### src/rtl/robo_odometro.sv
// Pose and status tracker fed by the per-step commands of robo_1.
// Keeps row/column/orientation, move and removal counters, and sticky fault flags.
module robo_odometro #(
  parameter int          DIM     = 20,
  parameter int          LIN_INI = 1,
  parameter int          COL_INI = 1,
  parameter logic [1:0]  ORI_INI = 2'b00,
  parameter int          MAX_MOV = 255
) (
  input  logic       clock,
  input  logic       reset,
  input  logic       amostra,
  input  logic       avancar,
  input  logic       girar,
  input  logic       remover,
  output logic [4:0] linha,
  output logic [4:0] coluna,
  output logic [1:0] orientacao,
  output logic [7:0] qtd_movimentos,
  output logic [7:0] qtd_remocoes,
  output logic       anomalia,
  output logic       comando_invalido,
  output logic       preso,
  output logic       parado
);

  // state  | meaning
  // ATIVO  | strobes are decoded and applied
  // PARADO | halted by out-of-map advance or exhausted move budget; only reset leaves
  localparam logic ATIVO  = 1'b0;
  localparam logic PARADO = 1'b1;

  localparam logic [1:0] ORI_N = 2'b00;
  localparam logic [1:0] ORI_S = 2'b01;
  localparam logic [1:0] ORI_L = 2'b10;
  localparam logic [1:0] ORI_O = 2'b11;

  localparam logic [5:0] DIM_B     = 6'(DIM);
  localparam logic [7:0] MAX_MOV_B = 8'(MAX_MOV);

  logic       state, state_nxt;
  logic [2:0] giros, giros_nxt;
  logic [4:0] lin_nxt, col_nxt;
  logic [1:0] ori_nxt, ori_rot;
  logic [7:0] mov_nxt, rem_nxt, mov_inc;
  logic       anom_nxt, ci_nxt, preso_nxt;
  logic [5:0] tgt_lin, tgt_col;
  logic       fora;

  // Counter-clockwise rotation: N->O, O->S, S->L, L->N
  always_comb begin
    ori_rot = ORI_N;
    case (orientacao)
      ORI_N:   ori_rot = ORI_O;
      ORI_O:   ori_rot = ORI_S;
      ORI_S:   ori_rot = ORI_L;
      default: ori_rot = ORI_N;
    endcase
  end

  // Six-bit target so that 1-1 and DIM+1 are both representable as out-of-map
  always_comb begin
    tgt_lin = {1'b0, linha};
    tgt_col = {1'b0, coluna};
    case (orientacao)
      ORI_N:   tgt_lin = {1'b0, linha} - 6'd1;
      ORI_S:   tgt_lin = {1'b0, linha} + 6'd1;
      ORI_L:   tgt_col = {1'b0, coluna} + 6'd1;
      default: tgt_col = {1'b0, coluna} - 6'd1;
    endcase
    fora = (tgt_lin == 6'd0) || (tgt_lin > DIM_B) ||
           (tgt_col == 6'd0) || (tgt_col > DIM_B);
  end

  assign mov_inc = qtd_movimentos + 8'd1;

  always_comb begin
    state_nxt = state;
    giros_nxt = giros;
    lin_nxt   = linha;
    col_nxt   = coluna;
    ori_nxt   = orientacao;
    mov_nxt   = qtd_movimentos;
    rem_nxt   = qtd_remocoes;
    anom_nxt  = anomalia;
    ci_nxt    = comando_invalido;
    preso_nxt = preso;

    if (amostra && (state == ATIVO)) begin
      if (avancar) begin
        if (girar || remover) ci_nxt = 1'b1;
        if (fora) begin
          anom_nxt  = 1'b1;
          state_nxt = PARADO;
        end else begin
          lin_nxt   = tgt_lin[4:0];
          col_nxt   = tgt_col[4:0];
          mov_nxt   = mov_inc;
          giros_nxt = 3'd0;
          if (mov_inc == MAX_MOV_B) state_nxt = PARADO;
        end
      end else if (girar) begin
        if (remover) ci_nxt = 1'b1;
        ori_nxt = ori_rot;
        mov_nxt = mov_inc;
        // giros saturates at 4; the flag goes up on the step that reaches 4
        if (giros >= 3'd3) begin
          giros_nxt = 3'd4;
          preso_nxt = 1'b1;
        end else begin
          giros_nxt = giros + 3'd1;
        end
        if (mov_inc == MAX_MOV_B) state_nxt = PARADO;
      end else if (remover) begin
        if (qtd_remocoes != 8'hFF) rem_nxt = qtd_remocoes + 8'd1;
      end
    end
  end

  always_ff @(posedge clock or negedge reset) begin
    if (!reset) begin
      state            <= ATIVO;
      giros            <= 3'd0;
      linha            <= 5'(LIN_INI);
      coluna           <= 5'(COL_INI);
      orientacao       <= ORI_INI;
      qtd_movimentos   <= 8'd0;
      qtd_remocoes     <= 8'd0;
      anomalia         <= 1'b0;
      comando_invalido <= 1'b0;
      preso            <= 1'b0;
    end else begin
      state            <= state_nxt;
      giros            <= giros_nxt;
      linha            <= lin_nxt;
      coluna           <= col_nxt;
      orientacao       <= ori_nxt;
      qtd_movimentos   <= mov_nxt;
      qtd_remocoes     <= rem_nxt;
      anomalia         <= anom_nxt;
      comando_invalido <= ci_nxt;
      preso            <= preso_nxt;
    end
  end

  assign parado = (state == PARADO);

endmodule

### config.mk
export PLATFORM = ihp-sg13g2
export DESIGN_NAME = robo_odometro
export DESIGN_NICKNAME = d
export VERILOG_FILES = /design/src/rtl/robo_odometro.sv
export SDC_FILE = /design/constraint.sdc
export NUM_CORES = 1
export LEC_CHECK = 0
export ABC_CLOCK_PERIOD_IN_PS = 1750
export BUFFER_PORTS_ARGS = -buffer_cell sg13g2_buf_2
export CORE_MARGIN = 20
export CORE_UTILIZATION = 58
export DETAILED_ROUTE_END_ITERATION = 10
export GPL_TIMING_DRIVEN = 0
export PLACE_DENSITY = 0.82
export SETUP_SLACK_MARGIN = 0.5
export SLEW_MARGIN = 10
export SYNTH_ARGS = -nofsm -noshare
export SYNTH_HDL_FRONTEND = slang
export SYNTH_SLANG_ARGS = --single-unit
### constraint.sdc
create_clock -name clock -period 1.75 [get_ports clock]
set_clock_uncertainty 0.1 [all_clocks]
set_input_delay 0.0875 -clock clock [delete_from_list [all_inputs] [get_ports clock]]
set_output_delay 0.0875 -clock clock [all_outputs]
set_load 0.1 [all_outputs]
==> qor.csv, run 1 <==
stage,metric,value,unit
final_layout,area taken by multi-input logic gates,2370,um^2
route,drc violations,0,
timing,Worst-Margin Slew,0.267,ns
critical_path,largest fanout on the critical path,8,
grt,grt total ovfl,0,
floorplanning,Die Ht,126,um
route,Metal3 WL post-DR,5.11,mm
route,Initial DRC Count,302,
clock_network,CTS tree,built,
timing,fin. max-slew vios,0,
pwr,worst vdd ir,4540,uV
route,vias per inst,6.78,
route,Avg WL per Cell,30.0,um
floorplanning,Die ar.,15900,um^2
final_layout,Fillers,208,
floorplanning,core area,7150,um^2
timing,max-fanout violation count,0,
floorplanning,Die W,126,um
pwr,leakage power,126,nW
critical_path,worst path buffer plus inverter count,9,
critical_path,"Cell Chain, Critical Path",buf_8 > buf_16 > buf_1 > buf_16 > nor2b_2 > nand4_1 > buf_2 > and3_1 > or3_1 > a21o_1 > buf_8 > buf_16 > buf_16 > buf_16 > o21ai_1 > nand4_1,
run_status,failing checks,negative setup slack,
route,drt total wl,12.6,mm
route,router iterations before antenna repair,4,
critical_path,"CP delay by family, top",buffers and inverters,
logic_synthesis,Seq cells post-synth,35,
grt,first-pass GRT wire length,17.2,mm
timing,WHS,0.00781,ns
critical_path,cell mode on critical path,buf_16,
route,via count,2839,
clock_network,clk slew on worst S/H paths,0.05,ns
logic_synthesis,synthesized area,4310,um^2
placed_design,GP Congestion,0.509,
floorplanning,row count,22,
grt,pin count of the biggest net entering global routing,9,
route,DR WL Metal4,1.50,mm
logic_synthesis,Syn Nets,289,
critical_path,Worst path slowest cell,dfrbpq_2,
grt,initial antenna violation count,0,
floorplanning,n_taps,0,
critical_path,Worst Setup Start Kind,register,
logic_synthesis,syn_area_per_cell,15.2,um^2
clock_network,root buf cell,buf_4,
timing,RSZ-0062 raised after global routing,yes,
critical_path,endpoint class of the critical path,register,
timing,final worst slack,-0.290,ns
timing,setup TNS,-4.90,ns
final_layout,share of cells above drive strength 1,0.310,
floorplanning,Starting Density,0.603,
logic_synthesis,YS warnings,1,
grt,vias in the first global route,2613,
final_layout,Layout area overhead,44.4,%
critical_path,critical path type,register to register,
floorplanning,# IOs,38,
run_status,status,"finished, violations left",
critical_path,CP Data Required Time,1.73,ns
critical_path,WP data arrival,2.02,ns
clock_network,CTS Sinks,35,
final_layout,diodes inserted,0,
critical_path,Worst path max stage delay,0.19,ns
grt,gr usage total,0.0959,
worst_hold_path,hold crit path type,input port to register,
pwr,pwr dens,476,nW/um^2
final_layout,"commonest non-fill, non-tap cell in the layout",buf_1,
final_layout,Seq. cell area,1740,um^2
route,Metal2 WL,5.93,mm
placed_design,post-detail-place hpwl,6.51,mm
logic_synthesis,number of distinct library cells after synthesis,34,
timing,final setup vio count,23,
clock_network,# H-tree levels,3,
timing,max_slew headroom,0.893,
placed_design,port bufs,36,
route,Antenna Nets Post-Route,0,
worst_hold_path,hold path start,avancar,
logic_synthesis,top_reg_cell synth,dfrbpq_1,
final_layout,most frequent cells in the layout,"61 x buf_1, 44 x buf_2, 24 x nand3_1, 21 x dfrbpq_1",
critical_path,RR Startpoint,orientacao[0],
clock_network,Num CTS Buffers,9,
job,Max Cap Viol,0,
timing,Max Fclk,490,MHz
critical_path,Worst Setup SP,orientacao[0],
logic_synthesis,Post-Synthesis Cells,283,
final_layout,nets,420,
timing,period utilization,1.17,
logic_synthesis,register area share after synthesis,0.398,
timing,minimum clock period after layout,2.04,ns
clock_network,clock tree buffer depth,2,
timing,final hold viol count,0,
clock_network,Worst-Skew Late Latency,0.23,ns
## flip-flops by register name (all words and copies together), names as in the netlist
| register | cells |
|---|---|
| anomalia | 1 |
| coluna | 5 |
| comando_invalido | 1 |
| giros | 3 |
| linha | 5 |
| orientacao | 2 |
| parado | 1 |
| preso | 1 |
| qtd_movimentos | 8 |
| qtd_remocoes | 8 |
## cell type report
type / count / share of cell area
Sequential cell: 35 / 0.280
Buffer: 14 / 0.0542
Timing Repair Buffer: 120 / 0.243
Clock buffer: 11 / 0.0233
Clock inverter: 5 / 0.00437
Multi-Input combinational cell: 217 / 0.380
Inverter: 17 / 0.0154
## per-layer routing
layer   share of wire  track usage  vias to the layer above
Metal5         0.0019            0                        -
Metal4           0.12            0                        5
Metal3           0.41        0.137                      225
Metal2           0.47        0.263                     1321
Metal1              -            -                     1288
## power breakdown
part           switching [mW]  internal [mW]  total, mW
Sequential             0.0540           1.14       1.19
Combinational           0.683          0.663       1.35
Clock                   0.215          0.210      0.425
Total                   0.952           2.01       2.96
## path summary, 6_finish.rpt
path                            slack, ns  cells past startpoint                 to
worst max-delay path                -0.29                     16  qtd_movimentos[4]
worst min-delay path                0.008                      3             parado
worst max register to register      -0.29                     16  qtd_movimentos[4]
worst min register to register       0.19                      1    qtd_remocoes[5]
max in group asynchronous            1.10                      3    qtd_remocoes[2]
min in group asynchronous            0.12                      2              preso
## synth_stat cells, drive strengths merged, types with 2 or more instances
library cell / instances / area (um^2)
nand4: 10 / 109
nor2: 23 / 171
nand3: 24 / 218
a21o: 4 / 50.8
and2: 11 / 99.8
nor3: 16 / 160
and3: 3 / 38.1
inv: 17 / 92.5
nand2b: 4 / 36.3
xnor2: 17 / 247
a221oi: 3 / 43.5
o21ai: 20 / 181
nor4: 9 / 131
xor2: 5 / 72.6
dfrbpq: 35 / 1710
or2: 5 / 45.4
nand2: 17 / 123
a21oi: 17 / 160
or3: 3 / 38.1
nand3b: 4 / 50.8
nor2b: 10 / 98.0
or4: 2 / 29.0
a22oi: 8 / 86.8
buf: 14 / 283
## kinds of logic after synthesis
group / Yosys count / synth area share
buf+inv: 31 / 0.0871
compound gates: 52 / 0.121
xor+xnor: 22 / 0.0741
flops: 35 / 0.398
mux: 1 / 0.00421
simple gates: 142 / 0.316
## metrics by stage
| step | cell area (um^2) | setup slack, ns | std cells | util | power [mW] |
|---|---|---|---|---|---|
| after floorplan | 4370 | -0.0565 | 283 | - | 1.85 |
| after CTS | 5880 | -0.0530 | 401 | 0.822 | 2.78 |
| final | 6230 | -0.290 | 419 | 0.871 | 2.96 |
| after detailed placement | 4850 | -0.803 | 340 | 0.679 | 2.03 |
| after global routing | 6230 | -0.383 | 419 | 0.871 | 3.05 |
| after global placement | 4700 | 0.00508 | 319 | 0.658 | 2.00 |
## worst reg2reg max path: stages, from the launching register on
cell and delay (ns):
dfrbpq_2 0.19, buf_8 0.08, buf_16 0.07, buf_1 0.10, buf_16 0.09, nor2b_2 0.06
nand4_1 0.09, buf_2 0.13, and3_1 0.11, or3_1 0.18, a21o_1 0.15, buf_8 0.09
buf_16 0.08, buf_16 0.07, buf_16 0.08, o21ai_1 0.10, nand4_1 0.13
## timing repair
item                                    CTS  global route
endpoints found under the setup margin   26            30
gates resized for setup                  61            24
pin swaps                                32            30
setup buffers                            44            18
hold endpoints to repair                  1             0
hold buffers                              1             0
(Power assumes the default switching activity.)
==> run 2, diff against run 1 <==
Settings changed: SETUP_SLACK_MARGIN 0.5 to default.
==> run 2 against run 1 <==
The flow still finishes with violations (negative setup slack). Flip-flop and latch count unchanged. Via count fell by 8.0%. Register-to-register slack gained 0.17 ns. Cell area decreased by 8.6%. First-iteration DRC count fell by 26%. Sequential power hardly changed. Die area unchanged. Combinational power fell by 17%. Final cell count down 4.8%. Clock power fell by 2%. Sequential share of layout area rose by 2.4 points. Count of clock-buffer cells in the layout did not move. Critical path type unchanged.
==> qor.csv, run 2 (synthesis gave the netlist of run 1 again) <==
stage,metric,value,unit,change
run_status,status,"finished, violations left",,unchanged
run_status,failing checks,negative setup slack,,unchanged
floorplanning,Die Ht,126,um,unchanged
timing,RSZ-0062 raised after global routing,yes,,unchanged
floorplanning,row count,22,,unchanged
floorplanning,n_taps,0,,unchanged
timing,minimum clock period after layout,1.88,ns,was 2.04 ns
critical_path,critical path type,register to register,,unchanged
critical_path,Worst path max stage delay,0.26,ns,was 0.19 ns
route,Avg WL per Cell,26.7,um,was 30.0 um
clock_network,CTS tree,built,,unchanged
grt,gr usage total,0.0851,,was 0.0959
pwr,Clk pwr share,0.153,,was 0.144
critical_path,RR Startpoint,orientacao[0],,unchanged
final_layout,Layout area overhead,32.0,%,was 44.4%
worst_hold_path,hold crit path type,input port to register,,unchanged
floorplanning,# IOs,38,,unchanged
critical_path,WP data arrival,1.87,ns,was 2.02 ns
timing,max_slew headroom,0.786,,was 0.893
timing,final setup vio count,15,,was 23
grt,initial antenna violation count,0,,unchanged
pwr,net load switching power,877,uW,was 952 uW
floorplanning,Starting Density,0.603,,unchanged
grt,first-pass GRT wire length,15.2,mm,was 17.2 mm
timing,max-fanout violation count,0,,unchanged
clock_network,CTS Sinks,35,,unchanged
route,drt total wl,10.7,mm,was 12.6 mm
grt,grt total ovfl,0,,unchanged
pwr,sequential share of power,0.437,,was 0.402
pwr,worst vdd ir,3900,uV,was 4540 uV
critical_path,Worst Setup Start Kind,register,,unchanged
critical_path,cell mode on critical path,buf_1,,was buf_16
floorplanning,Die ar.,15900,um^2,unchanged
route,vias per inst,6.55,,was 6.78
critical_path,CP Data Required Time,1.75,ns,was 1.73 ns
timing,period utilization,1.07,,was 1.17
route,drc violations,0,,unchanged
clock_network,# H-tree levels,3,,unchanged
timing,fin. max-slew vios,0,,unchanged
floorplanning,core area,7150,um^2,unchanged
pwr,combinational power share,0.410,,was 0.454
clock_network,clk slew on worst S/H paths,0.04,ns,was 0.05 ns
route,router iterations before antenna repair,4,,unchanged
final_layout,most frequent cells in the layout,"51 x buf_1, 43 x buf_2, 28 x dfrbpq_1, 24 x nand3_1, 22 x nor2_1",,"was 61 x buf_1, 44 x buf_2, 24 x nand3_1, 21 x dfrbpq_1"
critical_path,largest fanout on the critical path,5,,was 8
pwr,leakage power,145,nW,was 126 nW
placed_design,pre-CTS WS,-0.763,ns,was -0.803 ns
placed_design,post-detail-place hpwl,6.37,mm,was 6.51 mm
critical_path,endpoint class of the critical path,register,,unchanged
placed_design,port bufs,36,,unchanged
route,Antenna Nets Post-Route,0,,unchanged
final_layout,"commonest non-fill, non-tap cell in the layout",buf_1,,unchanged
final_layout,biggest regs,"qtd_movimentos x8, qtd_remocoes x8",,unchanged
pwr,Switching Share,0.323,,was 0.321
clock_network,Num CTS Buffers,9,,unchanged
timing,final hold viol count,0,,unchanged
timing,Max Fclk,533,MHz,was 490 MHz
pwr,pwr dens,478,nW/um^2,was 476 nW/um^2
timing,WHS,0.0286,ns,was 0.00781 ns
job,Max Cap Viol,0,,unchanged
clock_network,Worst-Skew Late Latency,0.23,ns,about the same
critical_path,Worst path slowest cell,nor4_1,,was dfrbpq_2
placed_design,GP Congestion,0.506,,was 0.509
floorplanning,Die W,126,um,unchanged
route,Initial DRC Count,222,,was 302
worst_hold_path,hold path start,avancar,,unchanged
final_layout,share of cells above drive strength 1,0.251,,was 0.310
final_layout,nets,400,,was 420
grt,vias in the first global route,2368,,"was 2,613"
clock_network,root buf cell,buf_4,,unchanged
timing,Worst-Margin Slew,0.537,ns,was 0.267 ns
critical_path,Worst Setup SP,orientacao[0],,unchanged
pwr,Power Internal,1.84,mW,was 2.01 mW
clock_network,clock tree buffer depth,2,,unchanged
grt,pin count of the biggest net entering global routing,9,,unchanged
critical_path,"Cell Chain, Critical Path",buf_16 > buf_2 > nand3b_1 > or3_1 > nand3_1 > a221oi_1 > or2_1 > buf_1 > buf_1 > nor4_1 > xor2_1,,was buf_8 > buf_16 > buf_1 > buf_16 > nor2b_2 > nand4_1 > buf_2 > and3_1 > or3_1 > a21o_1 > buf_8 > buf_16 > buf_16 > buf_16 > o21ai_1 > nand4_1
timing,final worst slack,-0.125,ns,was -0.290 ns
route,via count,2613,,"was 2,839"
final_layout,diodes inserted,0,,unchanged
[run 2: cell count changes in the layout (fill, tap and decap cells not counted), sizes merged]
cell,delta
buf,-21
dlygate4sd3,+1
[run 2: area by class of cell]
class | count | area, um^2
sequential | 35 | 1730
clock inverter | 5 | 27.2
inverter | 17 | 94.3
multi-input combinational | 217 | 2300
clock buffer | 11 | 145
buffer | 8 | 152
fill | 256 | 1460
timing repair buffer | 106 | 1240
[run 2: through the flow]
| step | instances | setup TNS, ns | cell area [um^2] | power, mW | util |
|---|---|---|---|---|---|
| after global placement | 319 | -0.0123 | 4660 | 1.99 | 0.652 |
| final | 399 | -0.968 | 5690 | 2.72 | 0.796 |
| after global routing | 399 | -2.59 | 5690 | 2.81 | 0.796 |
| after floorplan | 283 | -0.471 | 4330 | 1.84 | - |
| after CTS | 386 | -0.0101 | 5380 | 2.57 | 0.753 |
| after detailed placement | 340 | -10.64 | 4810 | 2.03 | 0.673 |
[run 2: final timing paths]
| kind | end | slack (ns) | cells after the start |
|---|---|---|---|
| max reg2reg | coluna[2] | -0.13 | 11 |
| min in group asynchronous | preso | 0.08 | 2 |
| min reg2reg | preso | 0.18 | 1 |
| max | coluna[2] | -0.13 | 11 |
| max in group asynchronous | qtd_remocoes[3] | 0.98 | 4 |
| min | giros[1] | 0.03 | 4 |
[run 2: what timing repair did]
item,CTS,global route
setup endpoints to repair,23,23
setup buffers,34,17
pin swaps,19,22
cloned,0,0
hold buffers,2,0
gates resized for setup,38,24
hold endpoints to repair,1,0
[run 2: metal layers]
metal	wire, um	vias up	global-route usage
Metal1	-	1252	-
Metal4	967	0	0.00180
Metal5	0	-	0.00114
Metal2	5460	1202	0.227
Metal3	4220	159	0.124
[run 2: power by group through the flow]
stage	clock network, mW	logic [mW]	registers [mW]
2_1_floorplan	0	0.466	1.38
3_3_place_gp	0	0.799	1.20
3_5_place_dp	0	0.835	1.20
4_1_cts	0.417	0.965	1.19
5_1_grt	0.450	1.16	1.19
6_report	0.415	1.12	1.19
[run 2: critical path, delay by kind of cell, from the launching register on]
kind | cells | cell delay (ns)
compound gates | 1 | 0.10
flops | 1 | 0.21
buf+inv | 4 | 0.35
xor+xnor | 1 | 0.16
simple gates | 5 | 0.82
==> run 3, diff against run 2 <==
Settings changed: ABC_AREA from default to 1, CORE_UTILIZATION 58 to 45, PLACE_DENSITY 0.82 to 0.66.
==> run 3 against run 2 <==
The run still ends with negative setup slack unresolved. Area after synthesis is 5.3% lower. Via count is 14% lower. Maximum frequency is 0.17% higher. Worst hold slack better by 0.025 ns. Critical path type unchanged.
==> qor.csv, run 3 <==
stage,metric,value,unit,change
pwr,pwr dens,278,nW/um^2,was 478 nW/um^2
pwr,net load switching power,221,uW,was 877 uW
timing,final worst slack,-0.122,ns,was -0.125 ns
clock_network,Worst-Skew Late Latency,0.23,ns,about the same
clock_network,clock tree buffer depth,2,,unchanged
clock_network,clk slew on worst S/H paths,0.04,ns,about the same
timing,final setup vio count,19,,was 15
logic_synthesis,synthesized area,4080,um^2,was 4310 um^2
pwr,Switching Share,0.148,,was 0.323
critical_path,"Cell Chain, Critical Path",buf_16 > inv_8 > nor2_2 > nor2_2 > a21oi_2 > buf_1 > nand2_1 > nand3_1 > nand2_2 > nand2_1 > nand2_2 > nand2_2 > nand2_2 > nor2b_2 > nand3_1 > buf_8 > buf_16 > nand2_2 > buf_8 > nand2_2 > nand2_2,,was buf_16 > buf_2 > nand3b_1 > or3_1 > nand3_1 > a221oi_1 > or2_1 > buf_1 > buf_1 > nor4_1 > xor2_1
route,via count,2257,,"was 2,613"
route,router iterations before antenna repair,4,,unchanged
clock_network,CTS Sinks,35,,unchanged
final_layout,diodes inserted,0,,unchanged
logic_synthesis,Synth area leader,dfrbpq_1,,unchanged
timing,Worst-Margin Slew,0.345,ns,was 0.537 ns
critical_path,"CP delay by family, top",simple AND/OR/NAND/NOR gates,,unchanged
route,vias per inst,5.49,,was 6.55
floorplanning,Die Ht,135,um,was 126 um
run_status,status,"finished, violations left",,unchanged
critical_path,worst path buffer plus inverter count,6,,was 4
critical_path,CP Data Required Time,1.75,ns,about the same
placed_design,port bufs,37,,was 36
logic_synthesis,YS warnings,1,,unchanged
worst_hold_path,hold crit path type,input port to register,,unchanged
final_layout,Layout area overhead,31.9,%,was 32.0%
logic_synthesis,number of distinct library cells after synthesis,27,,was 34
placed_design,post-detail-place hpwl,6.21,mm,was 6.37 mm
final_layout,"commonest non-fill, non-tap cell in the layout",nand2_1,,was buf_1
critical_path,cell mode on critical path,nand2_2,,was buf_1
critical_path,Worst path max stage delay,0.21,ns,was 0.26 ns
final_layout,nets,412,,was 400
critical_path,largest fanout on the critical path,8,,was 5
floorplanning,n_taps,0,,unchanged
timing,RSZ-0062 raised after global routing,yes,,unchanged
floorplanning,Die W,135,um,was 126 um
critical_path,critical path type,register to register,,unchanged
critical_path,WP data arrival,1.87,ns,about the same
floorplanning,Die ar.,18300,um^2,"was 15,900 um^2"
logic_synthesis,area share of the largest cell type after synthesis,0.420,,was 0.398
route,Initial DRC Count,110,,was 222
grt,vias in the first global route,2305,,"was 2,368"
logic_synthesis,register area share after synthesis,0.420,,was 0.398
logic_synthesis,Seq cells post-synth,35,,unchanged
route,Antenna Nets Post-Route,0,,unchanged
timing,setup TNS,-1.92,ns,was -0.968 ns
grt,pin count of the biggest net entering global routing,9,,unchanged
floorplanning,# IOs,38,,unchanged
clock_network,Num CTS Buffers,9,,unchanged
route,Metal2 WL,4.78,mm,was 5.46 mm
grt,initial antenna violation count,0,,unchanged
pwr,Power Internal,1.27,mW,was 1.84 mW
clock_network,root buf cell,buf_4,,unchanged
timing,minimum clock period after layout,1.87,ns,was 1.88 ns
timing,max_slew headroom,0.863,,was 0.786
logic_synthesis,"top cells by count, synth","90 x nand2_1, 35 x dfrbpq_1, 33 x nand3_1",,"was 35 x dfrbpq_1, 24 x nand3_1, 22 x nor2_1"
floorplanning,Starting Density,0.474,,was 0.603
pwr,Tot Pwr,1.50,mW,was 2.72 mW
logic_synthesis,Post-Synthesis Cells,301,,was 283
timing,max-fanout violation count,0,,unchanged
logic_synthesis,Syn Nets,307,,was 289
job,Max Cap Viol,0,,unchanged
timing,fin. max-slew vios,0,,unchanged
grt,grt total ovfl,0,,unchanged
floorplanning,row count,24,,was 22
route,drt total wl,8.71,mm,was 10.7 mm
critical_path,Worst path slowest cell,dfrbpq_2,,was nor4_1
placed_design,GP Congestion,0.481,,was 0.506
critical_path,endpoint class of the critical path,register,,unchanged
pwr,sequential share of power,0.706,,was 0.437
critical_path,Worst Setup Start Kind,register,,unchanged
logic_synthesis,Synth area leaders,"dfrbpq_1 42%, nand2_1 16%, nand3_1 7.3%, xnor2_1 4.6%, inv_1 4.0%",,"was dfrbpq_1 40%, xnor2_1 5.7%, nand3_1 5.1%, o21ai_1 4.2%, nor2_1 3.7%"
pwr,combinational power share,0.016,,was 0.410
timing,period utilization,1.07,,about the same
final_layout,biggest regs,"qtd_movimentos x8, qtd_remocoes x8",,unchanged
pwr,worst vdd ir,3510,uV,was 3900 uV
floorplanning,core area,8620,um^2,was 7150 um^2
clock_network,# H-tree levels,3,,unchanged
logic_synthesis,syn_area_per_cell,13.6,um^2,was 15.2 um^2
route,drc violations,0,,unchanged
final_layout,share of cells above drive strength 1,0.326,,was 0.251
logic_synthesis,most common cell in the netlist,nand2_1,,was dfrbpq_1
grt,gr usage total,0.0690,,was 0.0851
logic_synthesis,top_reg_cell synth,dfrbpq_1,,unchanged
route,DR WL Metal4,258,um,was 967 um
route,Metal3 WL post-DR,3.68,mm,was 4.22 mm
final_layout,most frequent cells in the layout,"58 x nand2_1, 47 x buf_1, 44 x buf_2, 42 x nand2_2, 34 x inv_1",,"was 51 x buf_1, 43 x buf_2, 28 x dfrbpq_1, 24 x nand3_1, 22 x nor2_1"
pwr,Clk pwr share,0.278,,was 0.153
route,Avg WL per Cell,21.2,um,was 26.7 um
run_status,failing checks,negative setup slack,,unchanged
timing,final hold viol count,0,,unchanged
grt,first-pass GRT wire length,14.1,mm,was 15.2 mm
clock_network,CTS tree,built,,unchanged
timing,Max Fclk,534,MHz,was 533 MHz
route,top layer in use,Metal5,,was Metal4
pwr,leakage power,236,nW,was 145 nW
==> run 3: worst paths after layout <==
kind | cells past startpoint | to | slack (ns) | from
hold / removal | 4 | comando_invalido | 0.05 | remover
setup / recovery | 21 | giros[0] | -0.12 | orientacao[1]
max in group asynchronous | 4 | qtd_movimentos[0] | 0.64 | reset
setup reg to reg | 21 | giros[0] | -0.12 | orientacao[1]
hold reg to reg | 1 | comando_invalido | 0.19 | comando_invalido
min in group asynchronous | 2 | qtd_movimentos[1] | 0.30 | reset
==> run 3: repair_timing <==
item,CTS,global route
setup buffers,37,14
resized for setup,32,22
pin swaps,16,17
endpoints found under the hold margin,2,0
hold buffers,2,0
endpoints found under the setup margin,21,23
==> run 3: metal layers <==
layer / track usage / vias to the layer above
Metal1: - / 1200
Metal2: 0.181 / 1001
Metal3: 0.104 / 54
Metal4: 0.00131 / 2
Metal5: 0 / -
==> run 3: per-stage QoR <==
step           cells  instance area, um^2  hold WS (ns)  setup slack, ns  utilization
2_1_floorplan    301                 4140        0.0845          -0.0558            -
3_3_place_gp     338                 4480         0.173          -0.0899        0.520
3_5_place_dp     350                 4570         0.169           -0.585        0.530
4_1_cts          403                 5250        0.0393           -0.112        0.609
5_1_grt          411                 5390        0.0409           -0.259        0.625
6_report         411                 5390        0.0539           -0.122        0.625
==> run 3: layout make-up <==
type / count / area, um^2
buffer: 7 / 183
sequential: 35 / 1720
inverter: 34 / 209
multi-input combinational: 225 / 2180
timing repair buffer: 94 / 924
clock inverter: 5 / 27.2
clock buffer: 11 / 145
fill: 468 / 3240
==> run 3: power groups by stage <==
stage                     registers [mW]  logic (mW)  clock network (mW)
final                               1.06      0.0242               0.415
after global routing                1.05      0.0265               0.455
after CTS                           1.06      0.0237               0.420
after detailed placement            1.07      0.0210                   0
after global placement              1.07      0.0179                   0
after floorplan                     1.07     0.00280                   0
==> run 3: cells by family (layout without fill, tap and decap cells) <==
group                  after synthesis  count (layout)  synth area share
AO/OA/AOI/OAI                       27              27            0.0675
XOR/XNOR                            19              19            0.0675
buffers and inverters               41             151            0.0822
flip-flops                          35              35             0.420
AND/OR/NAND/NOR                    179             179             0.363
==> run 3: worst min-delay path, stage by stage <==
cell and delay [ns]:
buf_2 0.05, inv_1 0.04, o21ai_1 0.04, a21o_1 0.10
